`config.mk`:
```
export PLATFORM = asap7
export DESIGN_NAME = wb_i2s_dma
export DESIGN_NICKNAME = d
export VERILOG_FILES = /design/src/rtl/wb_i2s_dma.sv
export SDC_FILE = /design/constraint.sdc
export NUM_CORES = 1
export LEC_CHECK = 0
export BUFFER_PORTS_ARGS = -buffer_cell BUFx2_ASAP7_75t_R
export CAP_MARGIN = 30
export CORE_ASPECT_RATIO = 1.75
export CORE_MARGIN = 2
export CORE_UTILIZATION = 59
export CORNER = BC
export DETAILED_ROUTE_END_ITERATION = 7
export PLACE_DENSITY_LB_ADDON = 0.2
export SLEW_MARGIN = 20
export SYNTH_ARGS = -nofsm -noshare
export SYNTH_HDL_FRONTEND = slang
export SYNTH_SLANG_ARGS = --single-unit
```
`constraint.sdc`:
```
# times in ps, capacitances in fF
create_clock -name clk_i -period 350 [get_ports clk_i]
set_input_delay 17.5 -clock clk_i [delete_from_list [all_inputs] [get_ports clk_i]]
set_output_delay 17.5 -clock clk_i [all_outputs]
set_load 1 [all_outputs]
```
`src/rtl/wb_i2s_dma.sv`:
```
// wb_i2s_dma
// Wishbone bus-master DMA that keeps the I2S transmitter FIFO fed from a
// ring buffer in memory. Each refill request moves BURST words. Each word is
// one memory read followed by one write to the I2S data register.
//
// Ports
//   clk_i, rst_i          clock, asynchronous active-low reset
//   s_cyc_i .. s_dat_o    configuration slave: 0 CTRL, 1 BASE, 2 LEN, 3 STAT
//   m_cyc_o .. m_dat_i    bus master towards memory and the I2S data register
//   req_i                 I2S half-FIFO refill request (level, rising edge counted)
//   irq_o                 ring-position interrupt to the CPU (half / wrap)
module wb_i2s_dma #(
    parameter int unsigned BURST    = 2048,
    parameter int unsigned PRIME    = 2,
    parameter logic [31:0] I2S_ADDR = 32'h4000_0004
) (
    input  logic        clk_i,
    input  logic        rst_i,
    input  logic        s_cyc_i,
    input  logic        s_stb_i,
    input  logic [1:0]  s_adr_i,
    input  logic        s_we_i,
    input  logic [31:0] s_dat_i,
    output logic        s_ack_o,
    output logic [31:0] s_dat_o,
    output logic        m_cyc_o,
    output logic        m_stb_o,
    output logic        m_we_o,
    output logic [31:0] m_adr_o,
    output logic [31:0] m_dat_o,
    output logic [3:0]  m_sel_o,
    input  logic        m_ack_i,
    input  logic [31:0] m_dat_i,
    input  logic        req_i,
    output logic        irq_o
);

    localparam logic [15:0] LAST_CNT = 16'(BURST - 1);
    localparam logic [1:0]  PRIME_W  = 2'(PRIME);

    typedef enum logic [1:0] {IDLE, RD, WR} state_t;

    state_t      state;
    state_t      state_nxt;

    logic [2:0]  ctrl;
    logic [31:0] base;
    logic [15:0] len;
    logic [15:0] pos;
    logic [15:0] cnt;
    logic [1:0]  pend;
    logic        wrap_f;
    logic        half_f;
    logic        req_q;
    logic [31:0] rd_buf;

    logic        en;
    logic        busy;
    logic        acc;
    logic        wr_acc;
    logic        wr_ctrl;
    logic        wr_stat;
    logic        en_rise;
    logic        req_rise;
    logic        start;
    logic        rd_done;
    logic        wr_done;
    logic        pos_last;
    logic        pos_half;
    logic [15:0] len_m1;
    logic [15:0] half_m1;

    assign en       = ctrl[0];
    assign busy     = (state != IDLE);
    assign acc      = s_cyc_i & s_stb_i & ~s_ack_o;
    assign wr_acc   = acc & s_we_i;
    assign wr_ctrl  = wr_acc & (s_adr_i == 2'd0);
    assign wr_stat  = wr_acc & (s_adr_i == 2'd3);
    assign en_rise  = wr_ctrl & s_dat_i[0] & ~en;
    assign req_rise = req_i & ~req_q;

    // For LEN==1, half_m1 is 16'hFFFF, which pos never reaches, so half_f stays clear.
    assign len_m1   = len - 16'd1;
    assign half_m1  = {1'b0, len[15:1]} - 16'd1;
    assign pos_last = (pos == len_m1);
    assign pos_half = (pos == half_m1);

    // Slave port: one ack per access. A write lands on the edge that raises
    // the ack, and read data is captured on that same edge.
    always_ff @(posedge clk_i or negedge rst_i) begin
        if (!rst_i) begin
            s_ack_o <= 1'b0;
            s_dat_o <= 32'd0;
            ctrl    <= 3'd0;
            base    <= 32'd0;
            len     <= 16'd0;
        end else begin
            s_ack_o <= acc;
            if (acc) begin
                case (s_adr_i)
                    2'd0:    s_dat_o <= {29'd0, ctrl};
                    2'd1:    s_dat_o <= base;
                    2'd2:    s_dat_o <= {16'd0, len};
                    default: s_dat_o <= {busy, 1'b0, wrap_f, half_f, 12'd0, pos};
                endcase
            end
            if (wr_acc) begin
                case (s_adr_i)
                    2'd0:    ctrl <= s_dat_i[2:0];
                    2'd1:    base <= {s_dat_i[31:2], 2'b00};
                    2'd2:    len  <= s_dat_i[15:0];
                    default: ;
                endcase
            end
        end
    end

    always_ff @(posedge clk_i or negedge rst_i) begin
        if (!rst_i) begin
            state <= IDLE;
        end else begin
            state <= state_nxt;
        end
    end

    // Strobes are held until ack. After the read ack the FSM goes straight into
    // the write, with no idle cycle. Clearing en ends the burst at the next ack.
    always_comb begin
        state_nxt = state;
        m_cyc_o   = 1'b0;
        m_stb_o   = 1'b0;
        m_we_o    = 1'b0;
        m_adr_o   = 32'd0;
        m_dat_o   = 32'd0;
        m_sel_o   = 4'h0;
        start     = 1'b0;
        rd_done   = 1'b0;
        wr_done   = 1'b0;
        case (state)
            IDLE: begin
                if (en && (pend != 2'd0) && (len != 16'd0)) begin
                    start     = 1'b1;
                    state_nxt = RD;
                end
            end
            RD: begin
                m_cyc_o = 1'b1;
                m_stb_o = 1'b1;
                m_sel_o = 4'hF;
                m_adr_o = base + {14'd0, pos, 2'b00};
                if (m_ack_i) begin
                    rd_done   = 1'b1;
                    state_nxt = en ? WR : IDLE;
                end
            end
            WR: begin
                m_cyc_o = 1'b1;
                m_stb_o = 1'b1;
                m_we_o  = 1'b1;
                m_sel_o = 4'hF;
                m_adr_o = I2S_ADDR;
                m_dat_o = rd_buf;
                if (m_ack_i) begin
                    wr_done   = 1'b1;
                    state_nxt = ((cnt == LAST_CNT) || !en) ? IDLE : RD;
                end
            end
            default: state_nxt = IDLE;
        endcase
    end

    // Pending-burst counter. Enabling loads the prime count, and a disabled
    // block holds nothing pending. A request edge that coincides with a burst
    // start cancels out.
    always_ff @(posedge clk_i or negedge rst_i) begin
        if (!rst_i) begin
            req_q <= 1'b0;
            pend  <= 2'd0;
        end else begin
            req_q <= req_i;
            if (en_rise) begin
                pend <= PRIME_W;
            end else if (!en) begin
                pend <= 2'd0;
            end else if (req_rise && !start) begin
                if (pend != 2'd3) begin
                    pend <= pend + 2'd1;
                end
            end else if (!req_rise && start) begin
                pend <= pend - 2'd1;
            end
        end
    end

    // Ring position, burst word count and read buffer. pos moves only when a
    // word reaches the I2S, so an aborted read leaves it unchanged.
    always_ff @(posedge clk_i or negedge rst_i) begin
        if (!rst_i) begin
            pos    <= 16'd0;
            cnt    <= 16'd0;
            rd_buf <= 32'd0;
        end else begin
            if (rd_done) begin
                rd_buf <= m_dat_i;
            end
            if (en_rise) begin
                pos <= 16'd0;
                cnt <= 16'd0;
            end else begin
                if (start) begin
                    cnt <= 16'd0;
                end
                if (wr_done) begin
                    pos <= pos_last ? 16'd0 : pos + 16'd1;
                    if (state_nxt == RD) begin
                        cnt <= cnt + 16'd1;
                    end
                end
            end
        end
    end

    // Ring-position flags. If a set and a clear fall on the same cycle, the set wins.
    always_ff @(posedge clk_i or negedge rst_i) begin
        if (!rst_i) begin
            wrap_f <= 1'b0;
            half_f <= 1'b0;
            irq_o  <= 1'b0;
        end else begin
            wrap_f <= (wr_done & pos_last) | (wrap_f & ~(wr_stat & s_dat_i[29]));
            half_f <= (wr_done & pos_half) | (half_f & ~(wr_stat & s_dat_i[28]));
            irq_o  <= (ctrl[1] & half_f) | (ctrl[2] & wrap_f);
        end
    end

endmodule

```
==> flow_summary_export.csv, run 1 <==
group,metric,value,unit
timing,finalSetupViolations,0,
timing,rsz0062_at_grt,"yes",
logic_synthesis,synth.area.top_cells,"DFFASRHQNx1 39%, NOR2x1 7.3%, AO21x1 6.9%, XNOR2x2 5.2%, BUFx2 3.9%",
timing,slew_headroom,24.94,%
logic_synthesis,synth_top_area_share,38.57,%
pwr,switchingPower,1.153,mW
drt,num_vias,13020,
final_layout,diodes,0,
timing,final-max-slew-violation-count,0,
floorplan,io_pins,178,
placed_design,place_congestion,0.5862,
pwr,seq_power_share,32.4,%
setup_path,critical_path_class,"reg -> out",
drt,drt-pass1-iter-count,6,
timing,hold_violations,0,
timing,period_needed,348.2,ps
drt,drt_wl_total,4256,µm
global_route,grt_pass1_wl,6427,µm
timing,timing.fmax,2.872,GHz
clock_tree,clock_path_buffers,2,
setup_path,cp.arrival,331,ps
floorplan,die-area,405.7,µm²
pwr,powerDensity,15860,nW/µm²
floorplan,num_rows,77,
clock_tree,tritoncts,"built",
logic_synthesis,netlist_area,151.4,µm²
timing,fin_tns_setup,0,ps
floorplan,die_x,16.11,µm
logic_synthesis,ys_seq_area_share,38.57,%
logic_synthesis,synth_warnings,1,
timing,worst_pin_slew,240.2,ps
final_layout,drive_gt1_share,46.25,%
logic_synthesis,avgSynthCellArea,0.1375,µm²
floorplan,core,250.4,µm²
final_layout,syn_to_final_growth,30.44,%
global_route,globalRouteOverflowTotal,0,
setup_path,crit_path_end_kind,"output pin",
setup_path,crit_fanout,5,
pwr,cellInternalPower,1.979,mW
timing,fin_crit_sh,99.50,%
logic_synthesis,ys_async_sr_fraction,100.0,%
placed_design,dp_hpwl,2866,µm
clock_tree,clock_latency,65,ps
final_layout,final_net_count,1743,
pwr,ir_drop,0.005104,V
global_route,grt_pass1_vias,11730,
global_route,grt_max_degree,54,
pwr,netSwitchingFraction,36.82,%
flow_run,maxCapViolCount,0,
drt,drcViolationCount,0,
setup_path,crit_path_start_kind,"register",
logic_synthesis,ys_types,43,
clock_tree,clkSinkCount,154,
final_layout,utilization,78.86,%
setup_path,worstPathRequired,333,ps
drt,via_per_inst,7.093,
floorplan,start_util,60.46,%
pwr,p_leak,107.9,nW
drt,drt_iter0_drc,320,
floorplan,die_h,25.19,µm
clock_tree,cts_made_buffers,17,
drt,dr_wl_m3,2309,µm
final_layout,fill_cells,1145,
logic_synthesis,synth_top_area_cell,"DFFASRHQNx1",
clock_tree,htreeDepth,4,
drt,wl_m2,1260,µm
clock_tree,cts-root-buf,"BUFx4",
pwr,clkPwrFrac,19.7,%
logic_synthesis,synthCells,1101,
pwr,total_power,3.132,mW
outcome,outcome,"finished clean",
drt,avgRoutedWirePerCell,2.318,µm
placed_design,portBuffers,175,
logic_synthesis,synth-main-ff-cell,"DFFASRHQNx1",
min_path,holdCritPathClass,"in -> reg",
global_route,grtUsageTotal,12.36,%
clock_tree,path_clk_slew,12,ps
logic_synthesis,ys_ff_latch,154,
drt,ant_nets,0,
timing,final.setup_skew,4.004,ps
drt,m4_length,539,µm
pwr,combPwrFrac,47.9,%
cells by family after synthesis:
| kind of cell | count (synthesis) | synth area share [%] |
|---|---|---|
| flip-flops | 154 | 38.57 |
| other | 2 | 0.05780 |
| AO/OA/AOI/OAI | 266 | 18.78 |
| XOR/XNOR | 83 | 8.795 |
| buffers and inverters | 170 | 7.003 |
| adder cells (fa/ha/maj) | 14 | 1.262 |
| AND/OR/NAND/NOR | 412 | 25.53 |
registers in the layout, summed over array words and instances, names as in the netlist:
| register | flops |
|---|---|
| ctrl | 3 |
| s_dat_o | 32 |
| base | 30 |
| half_f | 1 |
| s_ack_o | 1 |
| req_q | 1 |
| pos | 16 |
| irq_o | 1 |
| pend | 2 |
| wrap_f | 1 |
| len | 16 |
| state | 2 |
| rd_buf | 32 |
| cnt | 16 |
metal layers:
metal	vias up	track usage, %	share of wire [%]
M4	118	3.417	13
M5	0	3.593	3.5
M2	7139	24.54	30
M6	0	0	0
M1	4713	-	-
M7	-	0	0
M3	1052	28.14	54
critical path: stages, from the launching register on:
cell         delay [ps]
DFFASRHQNx1          46
NOR2x1               16
FAx1                 26
MAJx2                27
MAJx2                19
OA21x2               19
OA21x2               22
OA21x2               25
BUFx3                16
OAI21x1               6
OA211x2              28
BUFx3                14
synth_stat cells (33+ instances only):
master and count:
XOR2x2 34, OR3x1 45, DFFASRHQNx1 154, NOR2x1 126
INVx1 78, XNOR2x2 49, NAND2x1 41, OAI21x1 33
BUFx2 81, AND2x2 58, AO21x1 119, AND3x1 48
path summary, 6_finish.rpt:
path                                    startpoint                      end  slack (ps)  cells past startpoint
min in group asynchronous                    rst_i   rd_buf[28]$_DFFE_PN0P_           3                      5
max in group asynchronous                    rst_i      len[13]$_DFFE_PN0P_         255                      5
min reg2reg                s_dat_o[26]$_DFFE_PN0P_  s_dat_o[26]$_DFFE_PN0P_          38                      1
min                                    s_dat_i[18]     base[18]$_DFFE_PN0P_           1                      5
max                            base[2]$_DFFE_PN0P_              m_adr_o[19]           2                     11
max reg2reg                    len[10]$_DFFE_PN0P_       pos[3]$_DFFE_PN0P_          34                      7
stage by stage:
stage / cell area, µm² / hold slack, ps / setup slack, ps / cells
2_1_floorplan: 158.1 / 0.5965 / 60.42 / 1255
3_3_place_gp: 171.2 / 21.17 / 46.62 / 1523
3_5_place_dp: 171.2 / 21.24 / 43.27 / 1523
4_1_cts: 195.2 / 0.05256 / 0.3839 / 1813
5_1_grt: 197.4 / 0.06282 / -7.950 / 1836
6_report: 197.4 / 1.103 / 1.755 / 1836
layout make-up:
class	count	area, µm²	area share (%)
clock inverter	9	0.7582	0.3840
timing repair buffer	485	36.76	18.62
multi-input combinational	776	82.52	41.80
inverter	79	3.485	1.765
sequential	154	58.38	29.57
tap	154	4.491	2.275
tie	156	6.823	3.456
clock buffer	23	4.214	2.134
layout by cell type, fill, tap and decap left out, types with 3 or more instances in the layout:
cell / instances
INVx5: 3
INVx3: 5
AOI21x1: 24
XOR2x2: 34
NOR2x1: 126
OR5x1: 14
BUFx3: 56
BUFx8: 4
OR4x1: 22
TIEHIx1: 154
NOR3x1: 3
AND4x1: 8
NAND2x1: 41
OA211x2: 25
OA22x2: 8
AND3x1: 46
INVx1: 77
MAJx2: 13
OR3x1: 45
AND2x2: 58
BUFx6f: 8
AOI211x1: 5
AO221x1: 8
XNOR2x2: 49
OR2x2: 21
OAI22x1: 4
AND5x1: 9
NAND3x1: 4
AO32x1: 3
AND2x4: 9
AO21x1: 119
OAI21x1: 33
BUFx10: 16
OA21x2: 33
BUFx2: 423
DFFASRHQNx1: 154
power groups by stage:
stage               clock network [mW]  registers (mW)  logic, mW
floorplan                            0           0.945       1.10
global placement                     0            1.03       1.23
detailed placement                   0            1.03       1.24
CTS                              0.616            1.01       1.43
global route                     0.636            1.02       1.55
finish                           0.618            1.01       1.50
what timing repair did:
action                     4_1_cts  5_1_grt
setup endpoints to repair       10       10
resized for setup                1        4
pin swaps                        3        8
gates cloned                     1        0
hold endpoints to repair       140        1
hold buffers                   248        1
setup buffers                    9       22
(Power assumes the default switching activity.)
==> run 2: changes to the inputs <==
--- a/config.mk
+++ b/config.mk
@@ -12,6 +12,7 @@
 export CORE_UTILIZATION = 59
 export CORNER = BC
 export DETAILED_ROUTE_END_ITERATION = 7
+export MAX_ROUTING_LAYER = M5
 export PLACE_DENSITY_LB_ADDON = 0.2
 export SLEW_MARGIN = 20
 export SYNTH_ARGS = -nofsm -noshare
==> flow_summary_export.csv, run 2 (same netlist as run 1, synthesis figures left out) <==
group,metric,value,unit
clock_tree,tritoncts,"built",
timing,rsz0062_at_grt,"yes",
timing,fin_tns_setup,0,ps
pwr,p_leak,108.1,nW
global_route,grtUsageTotal,16.45,%
final_layout,final_cell_area,198.1,µm²
timing,period_needed,347.9,ps
drt,drt-pass1-iter-count,4,
setup_path,cp.arrival,330,ps
drt,ant_nets,0,
floorplan,die_x,16.11,µm
floorplan,start_util,60.46,%
timing,final-max-slew-violation-count,0,
pwr,clkPwrFrac,19.8,%
pwr,seq_power_share,32.5,%
timing,finalSetupViolations,0,
placed_design,place_congestion,0.6401,
global_route,grt_pass1_vias,12070,
global_route,grt_util_m2,25.07,%
final_layout,final_net_count,1750,
pwr,netSwitchingFraction,37.20,%
final_layout,final_common_cell,"BUFx2",
placed_design,dp_hpwl,2878,µm
clock_tree,cts_made_buffers,17,
final_layout,biggestRegsByFlops,"rd_buf: 32 flops, s_dat_o: 32 flops, base: 30 flops",
drt,drcViolationCount,0,
drt,num_vias,12810,
drt,drt_iter0_drc,315,
pwr,combPwrFrac,47.7,%
final_layout,multi_input_area,82.60,µm²
min_path,holdCritPathClass,"in -> reg",
pwr,cellInternalPower,1.970,mW
outcome,outcome,"finished clean",
setup_path,crit_fanout,6,
setup_path,crit_path_start_kind,"register",
clock_tree,clock_path_buffers,2,
pwr,total_power,3.137,mW
global_route,top_usage_layer,"M3",
global_route,grt_max_degree,58,
drt,drt_wl_total,4315,µm
timing,hold_violations,0,
global_route,use_m4,2.822,%
timing,holdWs,2.182,ps
pwr,ir_drop,0.004984,V
timing,setup_slack,2.113,ps
pwr,powerDensity,15830,nW/µm²
floorplan,num_rows,77,
timing,worst_pin_slew,213.1,ps
placed_design,pre_cts_ws,43.15,ps
setup_path,crit_path_end_kind,"output pin",
setup_path,critical_path_class,"reg -> out",
timing,timing.fmax,2.875,GHz
drt,via_per_inst,6.952,
final_layout,final_cells,1843,
final_layout,diodes,0,
floorplan,core,250.4,µm²
clock_tree,htreeDepth,4,
floorplan,die_h,25.19,µm
final_layout,drive_gt1_share,46.60,%
global_route,globalRouteOverflowTotal,0,
timing,final.setup_skew,4.007,ps
flow_run,maxCapViolCount,0,
drt,avgRoutedWirePerCell,2.341,µm
clock_tree,cts-root-buf,"BUFx4",
final_layout,fill_cells,1089,
pwr,switchingPower,1.167,mW
clock_tree,clock_latency,66,ps
global_route,use_m3,28.46,%
placed_design,placed_area,171.2,µm²
setup_path,worstPathRequired,333,ps
final_layout,regArea,58.38,µm²
timing,slew_headroom,33.41,%
placed_design,dp.cells,1523,
final_layout,final_cell_mix,"430 x BUFx2, 154 x DFFASRHQNx1, 154 x TIEHIx1",
global_route,grt_pass1_wl,6562,µm
placed_design,portBuffers,175,
clock_tree,clkSinkCount,154,
clock_tree,path_clk_slew,14,ps
final_layout,utilization,79.14,%
final_layout,syn_to_final_growth,30.90,%
floorplan,die-area,405.7,µm²
floorplan,io_pins,178,
timing,fin_crit_sh,99.40,%
run 2: power groups by stage:
stage	combinational [mW]	clock (mW)	sequential, mW
floorplan	1.10	0	0.945
global placement	1.23	0	1.03
detailed placement	1.24	0	1.03
CTS	1.43	0.622	1.01
global route	1.55	0.644	1.03
finish	1.50	0.621	1.02
run 2: area by class of cell:
class                           count  share of cell area [%]
Inverter                           79                   1.759
Clock buffer                       20                   1.994
Tie cell                          156                   3.444
Multi-Input combinational cell    776                   41.69
Tap cell                          154                   2.267
Timing Repair Buffer              492                   18.74
Clock inverter                     12                  0.6476
Sequential cell                   154                   29.46
run 2: path summary, 6_finish.rpt:
check	startpoint	end	slack (ps)	depth (start not counted)
max	pos[0]$_DFFE_PN0P_	m_adr_o[30]	2	10
min	s_dat_i[15]	len[15]$_DFFE_PN0P_	2	5
max reg2reg	len[10]$_DFFE_PN0P_	pos[3]$_DFFE_PN0P_	36	7
min reg2reg	s_dat_o[26]$_DFFE_PN0P_	s_dat_o[26]$_DFFE_PN0P_	38	1
max in group asynchronous	rst_i	base[12]$_DFFE_PN0P_	246	6
min in group asynchronous	rst_i	pos[0]$_DFFE_PN0P_	13	6
run 2: timing repair:
| action | 4_1_cts | 5_1_grt |
|---|---|---|
| hold endpoints to repair | 144 | 1 |
| resized for setup | 1 | 9 |
| setup buffers | 13 | 13 |
| hold buffers | 260 | 1 |
| cloned | 1 | 0 |
| setup endpoints to repair | 10 | 10 |
| pin swaps | 3 | 10 |
run 2: per-layer routing:
layer	vias to the layer above	wire length, µm
M1	4727	-
M2	6845	1270
M3	1095	2290
M4	145	554
M5	0	199
M6	0	0
M7	-	0
run 2: worst max-delay path, cell delays in order, from the launching register on:
cell	delay [ps]
DFFASRHQNx1	46
NOR2x1	14
FAx1	21
MAJx2	28
MAJx2	21
OA21x2	21
OA21x2	24
OAI21x1	25
AND5x1	32
AO221x1	17
BUFx3	14
==> run 3: changes to the inputs <==
--- a/config.mk
+++ b/config.mk
@@ -5,6 +5,7 @@
 export SDC_FILE = /design/constraint.sdc
 export NUM_CORES = 1
 export LEC_CHECK = 0
+export ABC_AREA = 1
 export BUFFER_PORTS_ARGS = -buffer_cell BUFx2_ASAP7_75t_R
 export CAP_MARGIN = 30
 export CORE_ASPECT_RATIO = 1.75
@@ -13,7 +14,7 @@
 export CORNER = BC
 export DETAILED_ROUTE_END_ITERATION = 7
 export MAX_ROUTING_LAYER = M5
-export PLACE_DENSITY_LB_ADDON = 0.2
+export PLACE_DENSITY = 0.83
 export SLEW_MARGIN = 20
 export SYNTH_ARGS = -nofsm -noshare
 export SYNTH_HDL_FRONTEND = slang
==> flow_summary_export.csv, run 3 <==
group,metric,value,unit
logic_synthesis,netlist_area,159.2,µm²
final_layout,biggestRegsByFlops,"rd_buf: 32 flops, s_dat_o: 32 flops, base: 30 flops",
floorplan,num_rows,79,
floorplan,core,263.8,µm²
clock_tree,cts-root-buf,"BUFx8",
clock_tree,clock_path_buffers,2,
global_route,grt_pass1_wl,6448,µm
floorplan,die_h,25.73,µm
setup_path,slowest_stage,"DFFASRHQNx1",
setup_path,critical_path_class,"reg -> out",
flow_run,maxCapViolCount,0,
global_route,grt_pass1_vias,12110,
placed_design,portBuffers,175,
logic_synthesis,synth_top_area_cell,"DFFASRHQNx1",
timing,fin_crit_sh,98.60,%
pwr,powerDensity,16090,nW/µm²
logic_synthesis,ys_types,37,
setup_path,reg2reg_to,"pos[7]$_DFFE_PN0P_",
setup_path,crit_buf_inv,3,
timing,hold_violations,0,
drt,avgRoutedWirePerCell,2.281,µm
drt,drt_wl_total,4307,µm
setup_path,crit_chain,"BUFx3, NAND2x1, OA21x2, AO21x1, AOI21x1, NOR2x1, NOR2x1, INVx1, AO21x1, XOR2x2, NOR2x1, BUFx2",
setup_path,ff2ff_setup_slack,23,ps
drt,num_vias,13000,
logic_synthesis,avgSynthCellArea,0.1269,µm²
logic_synthesis,ys_async_sr_fraction,100.0,%
timing,period_needed,345.1,ps
final_layout,syn_to_final_growth,24.90,%
logic_synthesis,synth-main-ff-cell,"DFFASRHQNx1",
clock_tree,htreeDepth,4,
global_route,use_m3,28.21,%
global_route,grt_util_m2,22.04,%
floorplan,die-area,422.5,µm²
setup_path,worstPathRequired,333,ps
clock_tree,clkSinkCount,154,
global_route,globalRouteOverflowTotal,0,
global_route,top_usage_layer,"M3",
timing,final.setup_skew,7.765,ps
floorplan,io_pins,178,
timing,worst_pin_slew,182.4,ps
placed_design,dp_hpwl,3155,µm
floorplan,die_x,16.42,µm
setup_path,critPathCapture,"m_adr_o[17]",
final_layout,final_net_count,1791,
global_route,grtUsageTotal,15.76,%
final_layout,final_cell_mix,"325 x BUFx2, 204 x INVx1, 154 x DFFASRHQNx1, 154 x TIEHIx1, 142 x AND3x1",
timing,final-max-slew-violation-count,0,
logic_synthesis,ys_seq_area_share,36.66,%
global_route,grt_max_degree,46,
drt,drt-pass1-iter-count,4,
global_route,use_m4,3.706,%
setup_path,crit_path_start_kind,"register",
setup_path,crit_family,"compound AO/OA/AOI/OAI gates",
floorplan,start_util,60.37,%
logic_synthesis,synth_top_area_share,36.66,%
pwr,total_power,3.200,mW
placed_design,place_congestion,0.6469,
setup_path,crit_path_end_kind,"output pin",
clock_tree,path_clk_slew,10,ps
logic_synthesis,synth_common_cells,"205 x INVx1, 154 x DFFASRHQNx1, 142 x AND3x1",
final_layout,diodes,0,
setup_path,max_stage_delay,54,ps
pwr,ir_drop,0.007027,V
setup_path,cp_common_cell,"NOR2x1",
logic_synthesis,synth.area.top_cells,"DFFASRHQNx1 37%, AND3x1 7.8%, AO21x1 7.6%, XOR2x2 6.4%, NOR2x1 6.2%",
drt,via_per_inst,6.887,
setup_path,crit_fanout,5,
clock_tree,cts_made_buffers,17,
final_layout,fill_cells,1325,
setup_path,cp-startpoint,"pos[2]$_DFFE_PN0P_",
final_layout,drive_gt1_share,34.51,%
logic_synthesis,ys_ff_latch,154,
timing,finalSetupViolations,0,
drt,drcViolationCount,0,
outcome,outcome,"finished clean",
logic_synthesis,synth_warnings,1,
timing,slew_headroom,43.01,%
setup_path,reg2regPathDepth,13,
drt,drt_iter0_drc,287,
min_path,holdCritPathClass,"in -> reg",
final_layout,utilization,75.40,%
setup_path,cp.arrival,328,ps
final_layout,final_common_cell,"BUFx2",
drt,ant_nets,0,
setup_path,crit-reg2reg-launch,"len[1]$_DFFE_PN0P_",
logic_synthesis,yosys.cell_count.top_type,"INVx1",
logic_synthesis,synthCells,1255,
clock_tree,clock_latency,63,ps
pwr,p_leak,108.0,nW
clock_tree,tritoncts,"built",
timing,timing.fmax,2.898,GHz
setup_path,crit_cells,12,
-- run 3: cell types whose count changed in the layout (fill, tap and decap cells not counted), sizes merged, moves of 31 or more --
cell   before  now
BUF       512  379
INV        90  217
AND3       49  142
NAND2      41   97
OR3        45    3
XNOR2      49   18
-- run 3: what timing repair did --
item	4_1_cts	5_1_grt
setup buffers	2	6
resized for setup	0	1
pin swaps	1	6
endpoints found under the hold margin	135	0
hold buffers	149	0
setup endpoints to repair	10	4
gates cloned	0	0
-- run 3: layout make-up --
cell class	instances	area (µm²)	share of cell area [%]
flip-flops and latches	154	58.38	29.35
tie cells	156	6.823	3.431
repair buffers	355	26.46	13.31
clock buffers	24	6.444	3.240
inverters	209	9.215	4.633
multi-input cells	824	86.26	43.37
well taps	158	4.607	2.317
clock inverters	8	0.6853	0.3446
-- run 3: worst min-delay path by stage --
stage | startpoint | end | slack, ps | cells past startpoint
finish | s_dat_i[14] | base[14]$_DFFE_PN0P_ | 3 | 5
global route | s_we_i | ctrl[0]$_DFFE_PN0P_ | 2 | 4
CTS | s_we_i | ctrl[0]$_DFFE_PN0P_ | 0.2 | 4
detailed placement | req_i | req_q$_DFF_PN0_ | 20 | 1
global placement | req_i | req_q$_DFF_PN0_ | 20 | 1
floorplan | rst_i | base[10]$_DFFE_PN0P_ | 0.6 | 0
-- run 3: per-stage QoR --
step	setup slack, ps	setup TNS, ps	area (µm²)	cells	hold WS (ps)
4_1_cts	8.677	0	198.3	1882	0.1771
5_1_grt	-0.9469	-1.175	198.9	1888	2.195
3_5_place_dp	31.94	0	180.2	1699	19.95
2_1_floorplan	77.93	0	166.0	1409	0.5965
6_report	4.908	0	198.9	1888	2.516
3_3_place_gp	37.70	0	180.2	1699	19.54
-- run 3: per-layer routing --
| metal | routed length, µm | share of wire [%] | vias up |
|---|---|---|---|
| M1 | - | - | 4808 |
| M2 | 1224 | 28 | 7082 |
| M3 | 2391 | 56 | 972 |
| M4 | 492 | 11 | 140 |
| M5 | 199 | 4.6 | 0 |
| M6 | 0 | 0 | 0 |
| M7 | 0 | 0 | - |
-- run 3: kinds of logic (layout without fill, tap and decap cells) --
| logic type | count (synthesis) | count (layout) | share of synthesized area [%] |
|---|---|---|---|
| AOI/OAI and AO/OA | 283 | 283 | 18.53 |
| xor gates and xnor gates | 82 | 82 | 8.259 |
| adders and majority gates | 7 | 7 | 0.6227 |
| buffers and inverters | 275 | 596 | 9.111 |
| DFF | 154 | 154 | 36.66 |
| other | 2 | 156 | 0.05494 |
| and+or+nand+nor | 452 | 452 | 26.76 |
-- run 3: worst min-delay path: cells and delay by family --
family	cells	cell delay (ps)
buffers and inverters	3	34
AO/OA/AOI/OAI	1	13
AND/OR/NAND/NOR	1	10
-- run 3: report_power, final --
group	switching [mW]	internal, mW	total [mW]	leakage (nW)
registers	0.121	0.752	0.873	17.0
logic	0.806	0.684	1.49	84.1
clock network	0.303	0.534	0.837	6.88
total	1.23	1.97	3.20	108
